[config.mk]
export PLATFORM = asap7
export DESIGN_NAME = riscv_memmisaligned_split
export DESIGN_NICKNAME = d
export VERILOG_FILES = /design/src/rtl/riscv_memmisaligned_split.sv
export SDC_FILE = /design/constraint.sdc
export NUM_CORES = 1
export LEC_CHECK = 0
export BUFFER_PORTS_ARGS = -buffer_cell BUFx2_ASAP7_75t_R
export CAP_MARGIN = 40
export CORE_MARGIN = 2
export CORE_UTILIZATION = 35
export CORNER = BC
export CTS_BUF_LIST = BUFx8_ASAP7_75t_R
export DETAILED_ROUTE_END_ITERATION = 7
export PLACE_DENSITY = 0.67
export SLEW_MARGIN = 20
export SYNTH_ARGS = -nofsm -noshare
export SYNTH_HDL_FRONTEND = slang
export SYNTH_SLANG_ARGS = --single-unit
[constraint.sdc]
# times in ps, capacitances in fF
create_clock -name clk_i -period 265 [get_ports clk_i]
set_clock_uncertainty 5 [all_clocks]
set_input_delay 39.75 -clock clk_i [delete_from_list [all_inputs] [get_ports clk_i]]
set_output_delay 39.75 -clock clk_i [all_outputs]
set_load 2 [all_outputs]
[src/rtl/riscv_memmisaligned_split.sv]
// Memory-side misalignment handler: single-beat word-contained accesses, two-beat
// split for word-crossing data accesses, and an error response for illegal ones.
package riscv_memmisaligned_split_pkg;
    typedef enum logic [2:0] {
        BYTE  = 3'b000,
        HWORD = 3'b001,
        WORD  = 3'b010,
        DWORD = 3'b011
    } biu_size_t;
endpackage

module riscv_memmisaligned_split
    import riscv_memmisaligned_split_pkg::*;
#(
    parameter int XLEN     = 32,
    parameter int HAS_RVC  = 0,
    parameter int SPLIT_EN = 1
) (
    input  logic              clk_i,
    input  logic              rst_ni,
    input  logic              req_i,
    input  logic              instruction_i,
    input  logic              we_i,
    input  logic [XLEN-1:0]   adr_i,
    input  biu_size_t         size_i,
    input  logic [XLEN-1:0]   d_i,
    output logic              ready_o,
    output logic              ack_o,
    output logic [XLEN-1:0]   q_o,
    output logic              misaligned_o,
    output logic              mem_req_o,
    output logic              mem_we_o,
    output logic [XLEN-1:0]   mem_adr_o,
    output logic [XLEN/8-1:0] mem_be_o,
    output logic [XLEN-1:0]   mem_d_o,
    input  logic              mem_ack_i,
    input  logic [XLEN-1:0]   mem_q_i
);
    localparam int N    = XLEN / 8;
    localparam int OFFW = $clog2(N);

    typedef enum logic [2:0] {
        IDLE,
        BEAT0,
        BEAT1,
        RESP,
        ERR
    } state_t;

    state_t state_q, state_d;

    logic              fetch_q;
    logic              split_q;
    logic [OFFW-1:0]   off_q;
    logic [3:0]        bytes_q;
    logic [N-1:0]      be1_q;
    logic [XLEN-1:0]   d1_q;
    logic [XLEN-1:0]   q0_q;
    logic [XLEN-1:0]   q1_q;
    logic              memReq_q;
    logic              memWe_q;
    logic [XLEN-1:0]   memAdr_q;
    logic [N-1:0]      memBe_q;
    logic [XLEN-1:0]   memD_q;

    logic              sizeKnown;
    logic [3:0]        reqBytes;
    logic [OFFW-1:0]   reqOff;
    logic [4:0]        endByte;
    logic              crosses;
    logic              fetchMis;
    logic              reqErr;
    logic              reqSplit;
    logic [2*N-1:0]    baseMask;
    logic [2*N-1:0]    shiftedMask;
    logic [2*XLEN-1:0] wideData;

    always_comb begin
        sizeKnown = 1'b1;
        reqBytes  = 4'd1;
        case (size_i)
            BYTE:    reqBytes = 4'd1;
            HWORD:   reqBytes = 4'd2;
            WORD:    reqBytes = 4'd4;
            DWORD:   reqBytes = 4'd8;
            default: sizeKnown = 1'b0;
        endcase
    end

    // Request classification; error wins over everything, fetches are never split.
    always_comb begin
        reqOff   = adr_i[OFFW-1:0];
        endByte  = {1'b0, reqBytes} + 5'(reqOff);
        crosses  = endByte > 5'(N);
        fetchMis = (HAS_RVC != 0) ? adr_i[0] : |adr_i[1:0];
        reqErr   = !sizeKnown || (reqBytes > 4'(N))
                   || (instruction_i && fetchMis)
                   || (!instruction_i && crosses && (SPLIT_EN == 0));
        reqSplit = !instruction_i && crosses;
    end

    always_comb begin
        baseMask = '0;
        for (int i = 0; i < 2 * N; i++) begin
            baseMask[i] = (i < int'(reqBytes));
        end
        shiftedMask = baseMask << reqOff;
        wideData    = {{XLEN{1'b0}}, d_i} << {reqOff, 3'b000};
    end

    always_comb begin
        state_d = state_q;
        case (state_q)
            IDLE: begin
                if (req_i) begin
                    state_d = reqErr ? ERR : BEAT0;
                end
            end
            BEAT0: begin
                if (mem_ack_i) begin
                    state_d = split_q ? BEAT1 : RESP;
                end
            end
            BEAT1: begin
                if (mem_ack_i) begin
                    state_d = RESP;
                end
            end
            RESP:    state_d = IDLE;
            ERR:     state_d = IDLE;
            default: state_d = IDLE;
        endcase
    end

    // Memory-side outputs are registered so they stay put while a beat is stalled.
    always_ff @(posedge clk_i) begin
        if (!rst_ni) begin
            state_q  <= IDLE;
            fetch_q  <= 1'b0;
            split_q  <= 1'b0;
            off_q    <= '0;
            bytes_q  <= '0;
            be1_q    <= '0;
            d1_q     <= '0;
            q0_q     <= '0;
            q1_q     <= '0;
            memReq_q <= 1'b0;
            memWe_q  <= 1'b0;
            memAdr_q <= '0;
            memBe_q  <= '0;
            memD_q   <= '0;
        end else begin
            state_q <= state_d;
            case (state_q)
                IDLE: begin
                    if (req_i) begin
                        fetch_q <= instruction_i;
                        split_q <= reqSplit;
                        off_q   <= reqOff;
                        bytes_q <= reqBytes;
                        be1_q   <= shiftedMask[2*N-1:N];
                        d1_q    <= wideData[2*XLEN-1:XLEN];
                        q1_q    <= '0;
                        if (!reqErr) begin
                            memReq_q <= 1'b1;
                            memWe_q  <= we_i && !instruction_i;
                            memAdr_q <= adr_i & ~XLEN'(N - 1);
                            memBe_q  <= instruction_i ? {N{1'b1}} : shiftedMask[N-1:0];
                            memD_q   <= wideData[XLEN-1:0];
                        end
                    end
                end
                BEAT0: begin
                    if (mem_ack_i) begin
                        q0_q <= mem_q_i;
                        if (split_q) begin
                            memAdr_q <= memAdr_q + XLEN'(N);
                            memBe_q  <= be1_q;
                            memD_q   <= d1_q;
                        end else begin
                            memReq_q <= 1'b0;
                        end
                    end
                end
                BEAT1: begin
                    if (mem_ack_i) begin
                        q1_q     <= mem_q_i;
                        memReq_q <= 1'b0;
                    end
                end
                default: ;
            endcase
        end
    end

    logic [2*XLEN-1:0] rdWide;
    logic [XLEN-1:0]   dataMask;
    logic [XLEN-1:0]   rdMerged;

    always_comb begin
        rdWide   = {q1_q, q0_q} >> {off_q, 3'b000};
        dataMask = '0;
        for (int i = 0; i < N; i++) begin
            dataMask[8*i +: 8] = {8{i < int'(bytes_q)}};
        end
        rdMerged = rdWide[XLEN-1:0] & dataMask;
    end

    assign ready_o      = (state_q == IDLE);
    assign ack_o        = (state_q == RESP) || (state_q == ERR);
    assign misaligned_o = (state_q == ERR);
    assign q_o          = (state_q == RESP) ? (fetch_q ? q0_q : rdMerged) : '0;
    assign mem_req_o    = memReq_q;
    assign mem_we_o     = memWe_q;
    assign mem_adr_o    = memAdr_q;
    assign mem_be_o     = memBe_q;
    assign mem_d_o      = memD_q;

endmodule

# Yosys cells after proc, flatten, opt, wreduce, memory -nomap -nowiden

Index checks and enable logic that the tools add are counted.

Bitwise gates (word level): 2
Reductions and logical operators: 22
Shifts and indexed selects: 3
Multiplexer cells: 35
Magnitude comparators: 14
Equal/unequal tests: 13
Add/sub/neg operators: 2

Operators by type and width:

| kind                                                                            | count |
|---|---|
| 32-bit 2-to-1 mux                                                               | 12 |
| 32-bit one-hot mux with 2 select lines                                          | 3 |
| 32-bit by 5-bit << shifter with 64-bit output                                   | 1 |
| 64-bit by 5-bit right shift with 32-bit output                                  | 1 |
| 32-bit by 3-bit adder with 32-bit output, second input constant                 | 1 |
| 32-bit bitwise AND                                                              | 1 |
| 4-bit 2-to-1 mux                                                                | 5 |
| 1-bit by 4-bit less-than comparator with 1-bit output, first input constant     | 4 |
| 2-bit by 4-bit less-than comparator with 1-bit output, first input constant     | 4 |
| 3-bit by 4-bit less-than comparator with 1-bit output, first input constant     | 4 |
| 3-bit by 2-bit equality test with 1-bit output, second input constant           | 4 |
| 3-bit 2-to-1 mux                                                                | 4 |
| 2-bit inequality test, second input constant                                    | 6 |
| 4-bit one-hot mux with 3 select lines                                           | 1 |
| 3-bit one-hot mux with 3 select lines                                           | 1 |
| 3-bit AND reduction                                                             | 3 |
| 4-bit one-hot mux with 2 select lines                                           | 1 |
| 8-bit by 2-bit << shifter with 8-bit output                                     | 1 |
| 1-bit 2-to-1 mux                                                                | 7 |
| 3-bit by 1-bit equality test with 1-bit output, second input constant           | 2 |
| 3-bit logical NOT                                                               | 2 |
| 6-bit AND reduction                                                             | 1 |
| 4-bit by 2-bit adder with 5-bit output                                          | 1 |
| 5-bit by 3-bit greater-than comparator with 1-bit output, second input constant | 1 |
| 13 further kinds                                                                | 20 |

Logic and storage cells: 105
Input bits: 105
Output and inout port bits: 105
Bits in registers: 181

# Depth between registers and ports, before layout

Gate-level depths: netlist (run 1).

Depth in word-level cells: 9
Gate-level depth with buffers: 9
Gate-level depth less buffers: 5

# Worst setup path before layout (run 1)

Ideal clock, no wire load.

Kind: register to register
Start point: register memAdr_q[2] (netlist: mem_adr_o[2])
End point: register memAdr_q[21] (netlist: mem_adr_o[21])
Cell stages (with the launch flop): 8
Setup time: 10.1 ps
Required time: 249.9 ps
Buffers on the path: 2
Setup slack: 34.8 ps
Period minus slack after synthesis: 230.2 ps
Arrival time: 215.1 ps
Cells stage by stage: DFFHQNx1 OR5x1 BUFx6f OR4x2 BUFx6f OR4x1 AO21x1 OA211x2

Cells in the longest elaborated chain, start to end: 4

Ends and longest elaborated chain:

| item                                     | line | text |
|---|---|---|
| start: declaration                       | 62   | `logic [XLEN-1:0] memAdr_q;` |
| start signal: assignment                 | 167  | `memAdr_q <= adr_i & ~XLEN'(N - 1);` |
| start signal: assignment                 | 177  | `memAdr_q <= memAdr_q + XLEN'(N);` |
| 32-bit by 3-bit adder with 32-bit output | 177  |  |
| 32-bit 2-to-1 mux                        | 176  | `if (split_q) begin` |
| 32-bit 2-to-1 mux                        | 174  | `if (mem_ack_i) begin` |
| 32-bit one-hot mux with 2 select lines   | 154  | `case (state_q)` |

Every way passes these cells. The select of a mux whose other input is x is not followed.
A chain may end at the register's enable or synchronous reset.

# Worst setup path after layout (run 1)

Start point: register off_q[1]
End point: output q_o[28]

Cells in the longest elaborated chain, start to end: 4

Ends and longest elaborated chain:

| item                                           | line | text |
|---|---|---|
| start: declaration                             | 54   | `logic [OFFW-1:0] off_q;` |
| start signal: assignment                       | 159  | `off_q <= reqOff;` |
| 64-bit by 5-bit right shift with 32-bit output | 201  | `rdWide = {q1_q, q0_q} >> {off_q, 3'b000};` |
| 32-bit bitwise AND                             | 206  | `rdMerged = rdWide[XLEN-1:0] & dataMask;` |
| 32-bit 2-to-1 mux (2 in a row)                 | 212  | `assign q_o = (state_q == RESP) ? (fetch_q ? q0_q : rdMerged) : '0;` |
| end: declaration                               | 29   | `output logic [XLEN-1:0] q_o,` |

Every way passes these cells.

==> results.json, run 1 <==
{
  "setup_ws_ps": -3.769,
  "maxSlewViolCount": 0,
  "crit_top_cell": "OA21x2",
  "dp_hpwl_um": 3177,
  "synth_cell_types": 34,
  "crit_chain": "BUFx6f, BUFx12f, NAND2x1, OA211x2, OA21x2, OA21x2, BUFx3",
  "outcome": "finished, violations left",
  "clock-root-buffer": "BUFx8",
  "cts_buffers": 17,
  "crit_slowest_cell": "DFFHQNx2",
  "grt_overflow": 0,
  "slew_headroom": 0.6661,
  "pin_count": 210,
  "track_usage": 0.08312,
  "period_minus_slack_ps": 268.8,
  "die_area_sq_um": 606.7,
  "synth_commonest_cells": "165 x OA211x2, 162 x DFFHQNx1, 142 x INVx1",
  "clock_path_buffers": 2,
  "ys_seq_elements": 162,
  "routed_wl_um": 4344,
  "seqCellArea_sq_um": 47.28,
  "rsz0062_at_grt": "yes",
  "first_global_vias": 11200,
  "place_inst": 1549,
  "mappedNetlistArea_sq_um": 149.0,
  "ir_drop_mv": 5.820,
  "cts.sinks": 162,
  "grt_pass1_wl_um": 6454,
  "initial_utilization": 0.3576,
  "required_ps": 220,
  "ys.flop_type": "DFFHQNx1",
  "ant_nets": 0,
  "finalWeightedCongestion": 0.5791,
  "finalSetupViolations": 28,
  "failed_checks": "negative setup slack",
  "hold_class": "input port to flip-flop",
  "fin_tns_setup_ps": -54.84,
  "cpPeakStageDelay_ps": 51,
  "nNetsFinal": 1547,
  "async_flop_share": 0,
  "synth.area.top_cells": "DFFHQNx1 32%, OA211x2 13%, OA21x2 7.2%, NAND2x1 7.0%, BUFx2 5.3%",
  "timing.final.crit_share": 1.014,
  "path_max_fanout": 6,
  "arrival_ps": 224,
  "n_antenna_cell": 0,
  "drt-pass1-iter-count": 4,
  "fmax_mhz": 3721,
  "die_height_um": 24.63,
  "post_drt_wl_per_cell_um": 2.707,
  "drv_cap": 0,
  "synth.largest_area_cell": "DFFHQNx1",
  "power_leakage_nw": 117.2,
  "hold_viol": 0,
  "core_sq_um": 416.6,
  "drive_gt1_frac": 0.4735,
  "synth_warnings": 1,
  "p_per_area_nw_per_um2": 18050,
  "endpoint_kind": "output pin",
  "drt_iter0_drc": 453,
  "areaGrowthSynthToFinish_pct": 16.68,
  "synth_most_common_cell": "OA211x2",
  "crit_path_start_kind": "flip-flop",
  "multi_input_area_sq_um": 86.94,
  "drc": 0,
  "rows": 75,
  "grt_max_degree": 67,
  "yosys.area.top_type_share": 0.3171,
  "syn_area_per_cell_sq_um": 0.1179,
  "vias_per_cell": 7.809,
  "clkSlewWorstSetupHoldPaths_ps": 15,
  "final_area_sq_um": 173.8,
  "worstMarginPinSlew_ps": 106.8,
  "place_area_sq_um": 164.6,
  "dieWidth_um": 24.63,
  "path_buf_inv": 3,
  "syn_inst": 1264,
  "tritoncts": "built",
  "port-buffer-count": 207,
  "crit_type": "flip-flop to output pin",
  "ys_seq_area_frac": 0.3171,
  "clock_latency_ps": 51,
  "power.total_mw": 3.137,
  "finalNonFillerCells": 1605,
  "fillers": 2103,
  "cp_top_family": "compound AO/OA/AOI/OAI gates",
  "cts.htree.levels": 4,
  "vias": 12530
}
## flip-flops by register name (all words and copies together) (netlist names)
| signal | flops |
|---|---|
| q1_q | 24 |
| fetch_q | 1 |
| mem_req_o | 1 |
| off_q | 2 |
| mem_adr_o | 30 |
| mem_we_o | 1 |
| mem_d_o | 32 |
| d1_q | 24 |
| bytes_q | 4 |
| state_q | 3 |
| mem_be_o | 4 |
| split_q | 1 |
| q0_q | 32 |
| be1_q | 3 |
## repair_timing
item / in CTS / in global routing
endpoints found under the hold margin: 12 / 0
endpoints found under the setup margin: 32 / 32
resized for setup: 50 / 15
pin swaps: 10 / 9
cloned: 6 / 0
setup buffers: 6 / 0
hold buffers: 12 / 0
## final cells by class
type | instances | area share
flip-flops and latches | 162 | 0.2720
multi-input cells | 842 | 0.5002
clock inverters | 14 | 0.01116
well taps | 150 | 0.02516
repair buffers | 275 | 0.1368
inverters | 142 | 0.03607
tie cells | 2 | 0.0005033
clock buffers | 18 | 0.01812
## cell families (layout without fill, tap and decap cells)
group,after synthesis,count (layout),synth area share
AOI/OAI and AO/OA,479,479,0.3607
and+or+nand+nor,361,361,0.2177
buffers and inverters,259,449,0.1020
DFF,162,162,0.3171
xor gates and xnor gates,2,2,0.002251
other,1,2,0.0002936
## stage by stage
| stage | hold slack [ps] | worst slack [ps] | util |
|---|---|---|---|
| 3_3_place_gp | 35.45 | 25.44 | 0.3950 |
| 6_report | 2.014 | -3.769 | 0.4172 |
| 3_5_place_dp | 35.49 | 23.08 | 0.3950 |
| 5_1_grt | 0.06668 | -9.380 | 0.4172 |
| 4_1_cts | 0.2680 | -6.262 | 0.4158 |
| 2_1_floorplan | 34.04 | 34.85 | - |
## routing by layer
metal / wire, um / GRT usage / vias up
M2: 1579 / 0.1879 / 6713
M1: - / - / 4787
M3: 1964 / 0.1556 / 945
M4: 676 / 0.04654 / 89
M6: 0 / 0 / 0
M7: 0 / 0 / -
M5: 124 / 0.01724 / 0
## power by group
part           internal [mW]  switching (mW)  total, mW
clock                  0.343           0.400      0.744
sequential              1.09          0.0902       1.18
combinational          0.576           0.633       1.21
total                   2.01            1.12       3.14
## path summary, 6_finish.rpt
check | startpoint | to | slack (ps) | depth (start not counted)
worst min-delay path | mem_q_i[15] | q1_q[15] | 2 | 3
worst max-delay path | off_q[1] | q_o[28] | -4 | 7
worst max register to register | state_q[2] | mem_d_o[18] | 35 | 6
worst min register to register | mem_req_o | mem_req_o | 36 | 1
## placed cells by master, fill, tap and decap left out, drive strengths merged
cell,netlist,routed
AND2,75,75
AND3,24,24
AND4,6,6
AO21,80,80
AO22,15,15
AO221,28,28
AO32,17,17
AOI21,40,40
AOI211,9,9
BUF,117,293
CKINVDC,0,3
DFFHQN,162,162
INV,142,153
NAND2,119,119
NAND3,1,1
NOR2,53,53
NOR3,2,2
OA21,105,105
OA211,165,165
OA22,1,1
OAI21,14,14
OAI22,5,5
OR2,13,13
OR3,51,51
OR4,13,13
OR5,4,4
TIELO,1,2
XNOR2,1,1
XOR2,1,1
## tightest hold or removal path, cell delays in order
cell     delay (ps)
BUFx2            12
NAND2x1           9
AOI21x1           8
Note: power is estimated with default switching activity, not from simulation.
==> run 2: changes to the inputs <==
MAX_ROUTING_LAYER = M5   (was default)
==> run 2 against run 1 <==
Sequential cell count unchanged. Hold slack improved by 0.46 ps. The run still ends with negative setup slack unresolved. Largest cell class unchanged. Critical path type unchanged. First-iteration DRC count decreased by 8.8%. Routed wire length unchanged. Die area unchanged. Final cell count decreased by 0.75%. Register-to-register slack got worse by 13 ps. Clock power about the same.
==> results.json, run 2 (synthesized netlist as in run 1, its figures left out) <==
{
  "outcome": "finished, violations left",
  "failed_checks": "negative setup slack",
  "endpoint_kind": "output pin",
  "post_drt_wl_per_cell_um": 2.727,
  "crit_chain": "INVx1, BUFx6f, OA211x2, OA21x2, OA21x2, BUFx2",
  "port-buffer-count": 207,
  "drive_gt1_frac": 0.4664,
  "n_antenna_cell": 0,
  "cpPeakStageDelay_ps": 41,
  "fin_tns_setup_ps": -49.31,
  "drc": 0,
  "ant_nets": 0,
  "rows": 75,
  "multi_input_area_sq_um": 86.59,
  "worstReg2RegStart": "state_q[0]",
  "rsz0062_at_grt": "yes",
  "core_sq_um": 416.6,
  "crit_type": "flip-flop to output pin",
  "finalWeightedCongestion": 0.6434,
  "worstMarginPinSlew_ps": 151.5,
  "layout_common_cells": "209 x BUFx2, 165 x OA211x2, 160 x DFFHQNx1, 139 x INVx1, 118 x NAND2x1",
  "seqCellArea_sq_um": 47.27,
  "dp_slack_ps": 19.78,
  "initial_utilization": 0.3576,
  "track_usage": 0.1071,
  "routed_wl_um": 4344,
  "worstSetupStartpoint": "off_q[0]",
  "drt_iter0_drc": 413,
  "die_area_sq_um": 606.7,
  "grt_max_degree": 73,
  "path_buf_inv": 3,
  "finalSetupViolations": 25,
  "hold_class": "input port to flip-flop",
  "grt_overflow": 0,
  "min-delay-start": "mem_q_i[20]",
  "hold_viol": 0,
  "crit_slowest_cell": "DFFHQNx1",
  "nNetsFinal": 1535,
  "cp_top_family": "compound AO/OA/AOI/OAI gates",
  "vias": 12550,
  "timing.final.crit_share": 1.024,
  "clock-root-buffer": "BUFx8",
  "cts.htree.levels": 4,
  "first_global_vias": 11070,
  "vias_per_cell": 7.876,
  "dp_hpwl_um": 3149,
  "slew_headroom": 0.5265,
  "fmax_mhz": 3684,
  "power_leakage_nw": 113.6,
  "clkSlewWorstSetupHoldPaths_ps": 15,
  "arrival_ps": 227,
  "drv_cap": 0,
  "areaGrowthSynthToFinish_pct": 15.38,
  "drt-pass1-iter-count": 6,
  "required_ps": 220,
  "period_minus_slack_ps": 271.4,
  "dieWidth_um": 24.63,
  "cts_buffers": 17,
  "clock_latency_ps": 52,
  "path_max_fanout": 31,
  "grt_pass1_wl_um": 6393,
  "die_height_um": 24.63,
  "utilization": 0.4126,
  "final_common_cell": "BUFx2",
  "clock_path_buffers": 2,
  "p_per_area_nw_per_um2": 18030,
  "crit_path_start_kind": "flip-flop",
  "setup_ws_ps": -6.429,
  "maxSlewViolCount": 0,
  "crit_top_cell": "OA21x2",
  "fillers": 2122,
  "pin_count": 210,
  "ir_drop_mv": 6.693,
  "cts.sinks": 162,
  "tritoncts": "built"
}
[run 2: changes by cell type in the layout (fill, tap and decap cells not counted), moves of 2 or more]
cell	change
BUFx12f	-2
BUFx2	+12
BUFx3	-16
BUFx4	-2
BUFx4f	+2
BUFx6f	-5
CKINVDCx5p33	+5
CKINVDCx6p67	-2
INVx1	-3
INVx2	+3
INVx3	-2
INVx6	-2
NAND2x1	+6
NAND2x2	-6
[run 2: worst register-to-register path, stage by stage, from the launching register on]
cell	delay, ps
DFFHQNx2	44
BUFx3	20
AND4x2	30
AND3x1	32
AO21x1	19
BUFx3	35
OA211x2	34
OA21x2	16
[run 2: final cells by class]
cell class              count  area share
clock buffers              17     0.01730
well taps                 150     0.02545
multi-input cells         842      0.5037
tie cells                   2   0.0005089
clock inverters            15     0.01578
repair buffers            263      0.1256
inverters                 142     0.03664
flip-flops and latches    162      0.2750
[run 2: worst paths after layout]
path / slack, ps / depth (start not counted) / to
max: -6 / 6 / q_o[13]
min: 2 / 3 / q1_q[20]
max reg2reg: 22 / 7 / mem_d_o[21]
min reg2reg: 36 / 1 / mem_d_o[10]
[run 2: layer usage]
layer | vias to the layer above | track usage | wire length [um]
M7 | - | - | 0
M6 | 0 | - | 0
M5 | 0 | 0.01724 | 126
M4 | 93 | 0.04257 | 612
M3 | 852 | 0.1533 | 1961
M2 | 6838 | 0.1897 | 1643
M1 | 4763 | - | -
[run 2: power by group]
part | total, mW | switching (mW) | internal (mW)
combinational | 1.18 | 0.632 | 0.547
sequential | 1.17 | 0.0815 | 1.09
clock | 0.746 | 0.414 | 0.331
[run 2: metrics by stage]
step	area (sq um)	instances	power [mW]	hold WS, ps
finish	171.9	1593	3.100	2.478
global route	171.9	1593	3.189	0.3788
CTS	170.7	1587	3.074	0.04528
detailed placement	163.8	1543	2.336	35.30
global placement	163.8	1543	2.332	35.46
floorplan	149.0	1265	2.151	34.04
[run 2: timing repair]
action | 4_1_cts | 5_1_grt
gates cloned | 0 | 3
setup endpoints to repair | 32 | 32
hold endpoints to repair | 9 | 1
pin swaps | 1 | 3
resized for setup | 7 | 25
hold buffers | 9 | 1
setup buffers | 3 | 2
==> run 3: changes to the inputs <==
CORE_UTILIZATION = 50   (was 35)
PLACE_DENSITY = 0.85   (was 0.67)
RECOVER_POWER = 25   (was default)
clock period = 317 ps   (was 265 ps; I/O delays follow)
==> run 3 against run 2 <==
The run now ends clean. Sequential power fell by 15%. Sequential share of layout area rose by 0.97 points. Clock-buffer cell count rose by 1. Final cell count fell by 3.7%. Clock power fell by 18%. Utilization rose by 16 points. Critical path depth fell by 1. Hold slack improved by 6.3 ps. Global-route usage rose by 2.5 points. Worst setup slack improved by 19 ps. Routed wire length fell by 8.9%.
==> results.json, run 3 (synthesized netlist as in run 1, its figures left out) <==
{
  "fillers": 1485,
  "wl_m3_um": 1844,
  "crit_chain": "BUFx6f, OA211x2, OA21x2, OA21x2, BUFx2",
  "dieWidth_um": 21.26,
  "period_minus_slack_ps": 304.0,
  "clock_path_buffers": 2,
  "r2r_setup_slack_ps": 58,
  "crit_path_start_kind": "flip-flop",
  "worstSetupEndpoint": "q_o[30]",
  "layout_common_cells": "207 x BUFx2, 165 x OA211x2, 161 x DFFHQNx1, 140 x INVx1, 119 x NAND2x1",
  "clkSlewWorstSetupHoldPaths_ps": 14,
  "rsz0062_at_grt": "no",
  "endpoint_kind": "output pin",
  "rows": 63,
  "tritoncts": "built",
  "reg2reg_to": "mem_d_o[4]",
  "crit_type": "flip-flop to output pin",
  "worstMarginPinSlew_ps": 130.9,
  "ir_drop_mv": 6.066,
  "drv_cap": 0,
  "first_global_vias": 10980,
  "slew_headroom": 0.5911,
  "grt_pass1_wl_um": 5924,
  "grt_max_degree": 92,
  "track_usage": 0.1320,
  "post_drt_wl_per_cell_um": 2.579,
  "drc": 0,
  "place_inst": 1502,
  "min-delay-start": "mem_q_i[0]",
  "hold_viol": 0,
  "die_height_um": 21.26,
  "maxSlewViolCount": 0,
  "highest_layer": "M5",
  "rr_worst_depth": 6,
  "clock-root-buffer": "BUFx8",
  "wl_m2_um": 1305,
  "cts.htree.levels": 4,
  "finalNonFillerCells": 1534,
  "finalWeightedCongestion": 0.6407,
  "p_per_area_nw_per_um2": 15240,
  "finalSetupViolations": 0,
  "outcome": "finished clean",
  "vias_per_cell": 7.977,
  "areaGrowthSynthToFinish_pct": 11.41,
  "timing.final.crit_share": 0.9589,
  "fmax_mhz": 3290,
  "grt_overflow": 0,
  "drt_iter0_drc": 410,
  "cts.sinks": 162,
  "worstReg2RegStart": "state_q[2]",
  "cts_buffers": 17,
  "port-buffer-count": 207,
  "nNetsFinal": 1500,
  "dp_slack_ps": 60.52,
  "routed_wl_um": 3956,
  "final_common_cell": "BUFx2",
  "core_sq_um": 292.1,
  "power_leakage_nw": 108.3,
  "arrival_ps": 251,
  "ant_nets": 0,
  "drive_gt1_frac": 0.4510,
  "die_area_sq_um": 452.0,
  "crit_top_cell": "OA21x2",
  "n_antenna_cell": 0,
  "vias": 12240,
  "cpPeakStageDelay_ps": 53,
  "power.total_mw": 2.530,
  "clock_latency_ps": 51,
  "worstSetupStartpoint": "off_q[1]",
  "pin_count": 210,
  "dp_hpwl_um": 2853,
  "crit_slowest_cell": "OA211x2",
  "cts_hold_buf": 0,
  "drt-pass1-iter-count": 4,
  "setup_ws_ps": 13.04,
  "fin_tns_setup_ps": 0,
  "required_ps": 264,
  "path_max_fanout": 86,
  "hold_class": "input port to flip-flop",
  "m4WireLength_um": 602,
  "initial_utilization": 0.5100
}
[run 3: cell count changes in the layout (fill, tap and decap cells not counted), sizes merged]
| cell | before | now |
|---|---|---|
| CKINVDC | 6 | 2 |
| INV | 151 | 154 |
| BUF | 280 | 246 |
[run 3: repair_timing]
action | in CTS | in global routing
endpoints found under the setup margin | 0 | 4
endpoints found under the hold margin | 0 | 0
gates resized for setup | 0 | 1
setup buffers | 0 | 0
[run 3: worst min path at each step]
| stage | cells past startpoint | end | slack [ps] |
|---|---|---|---|
| finish | 3 | q1_q[0] | 9 |
| global route | 3 | q1_q[0] | 7 |
| CTS | 3 | q1_q[0] | 9 |
| detailed placement | 1 | mem_d_o[10] | 35 |
| global placement | 1 | mem_req_o | 35 |
| floorplan | 1 | mem_d_o[10] | 34 |
[run 3: per-layer routing]
metal	track usage	vias to the layer above
M7	-	-
M6	-	0
M5	0.03502	0
M4	0.04819	136
M3	0.1977	981
M2	0.2150	6425
M1	-	4694
[run 3: layout make-up]
class / instances / area [sq um] / area share
Clock buffer: 18 / 3.149 / 0.01897
Clock inverter: 14 / 1.706 / 0.01028
Inverter: 142 / 6.240 / 0.03760
Multi-Input combinational cell: 842 / 86.53 / 0.5213
Sequential cell: 162 / 47.25 / 0.2847
Tap cell: 126 / 3.674 / 0.02214
Tie cell: 2 / 0.08748 / 0.0005271
Timing Repair Buffer: 228 / 17.34 / 0.1044
[run 3: report_power, final]
part | switching [mW] | internal, mW | total [mW]
registers | 0.0768 | 0.914 | 0.991
clock network | 0.329 | 0.286 | 0.615
logic | 0.500 | 0.425 | 0.925
total | 0.906 | 1.62 | 2.53
[run 3: worst max-delay path: cells and delay by family, from the launching register on]
kind	cells	cell delay, ps
AO/OA/AOI/OAI	3	87
flip-flops	1	44
buffers and inverters	2	43
[run 3: metrics by stage]
stage	cell area (sq um)	hold WS [ps]	util
floorplan	149.0	34.04	-
global placement	161.1	35.46	0.5516
detailed placement	161.1	35.29	0.5516
CTS	166.0	8.981	0.5682
global route	166.0	7.231	0.5682
finish	166.0	8.774	0.5682
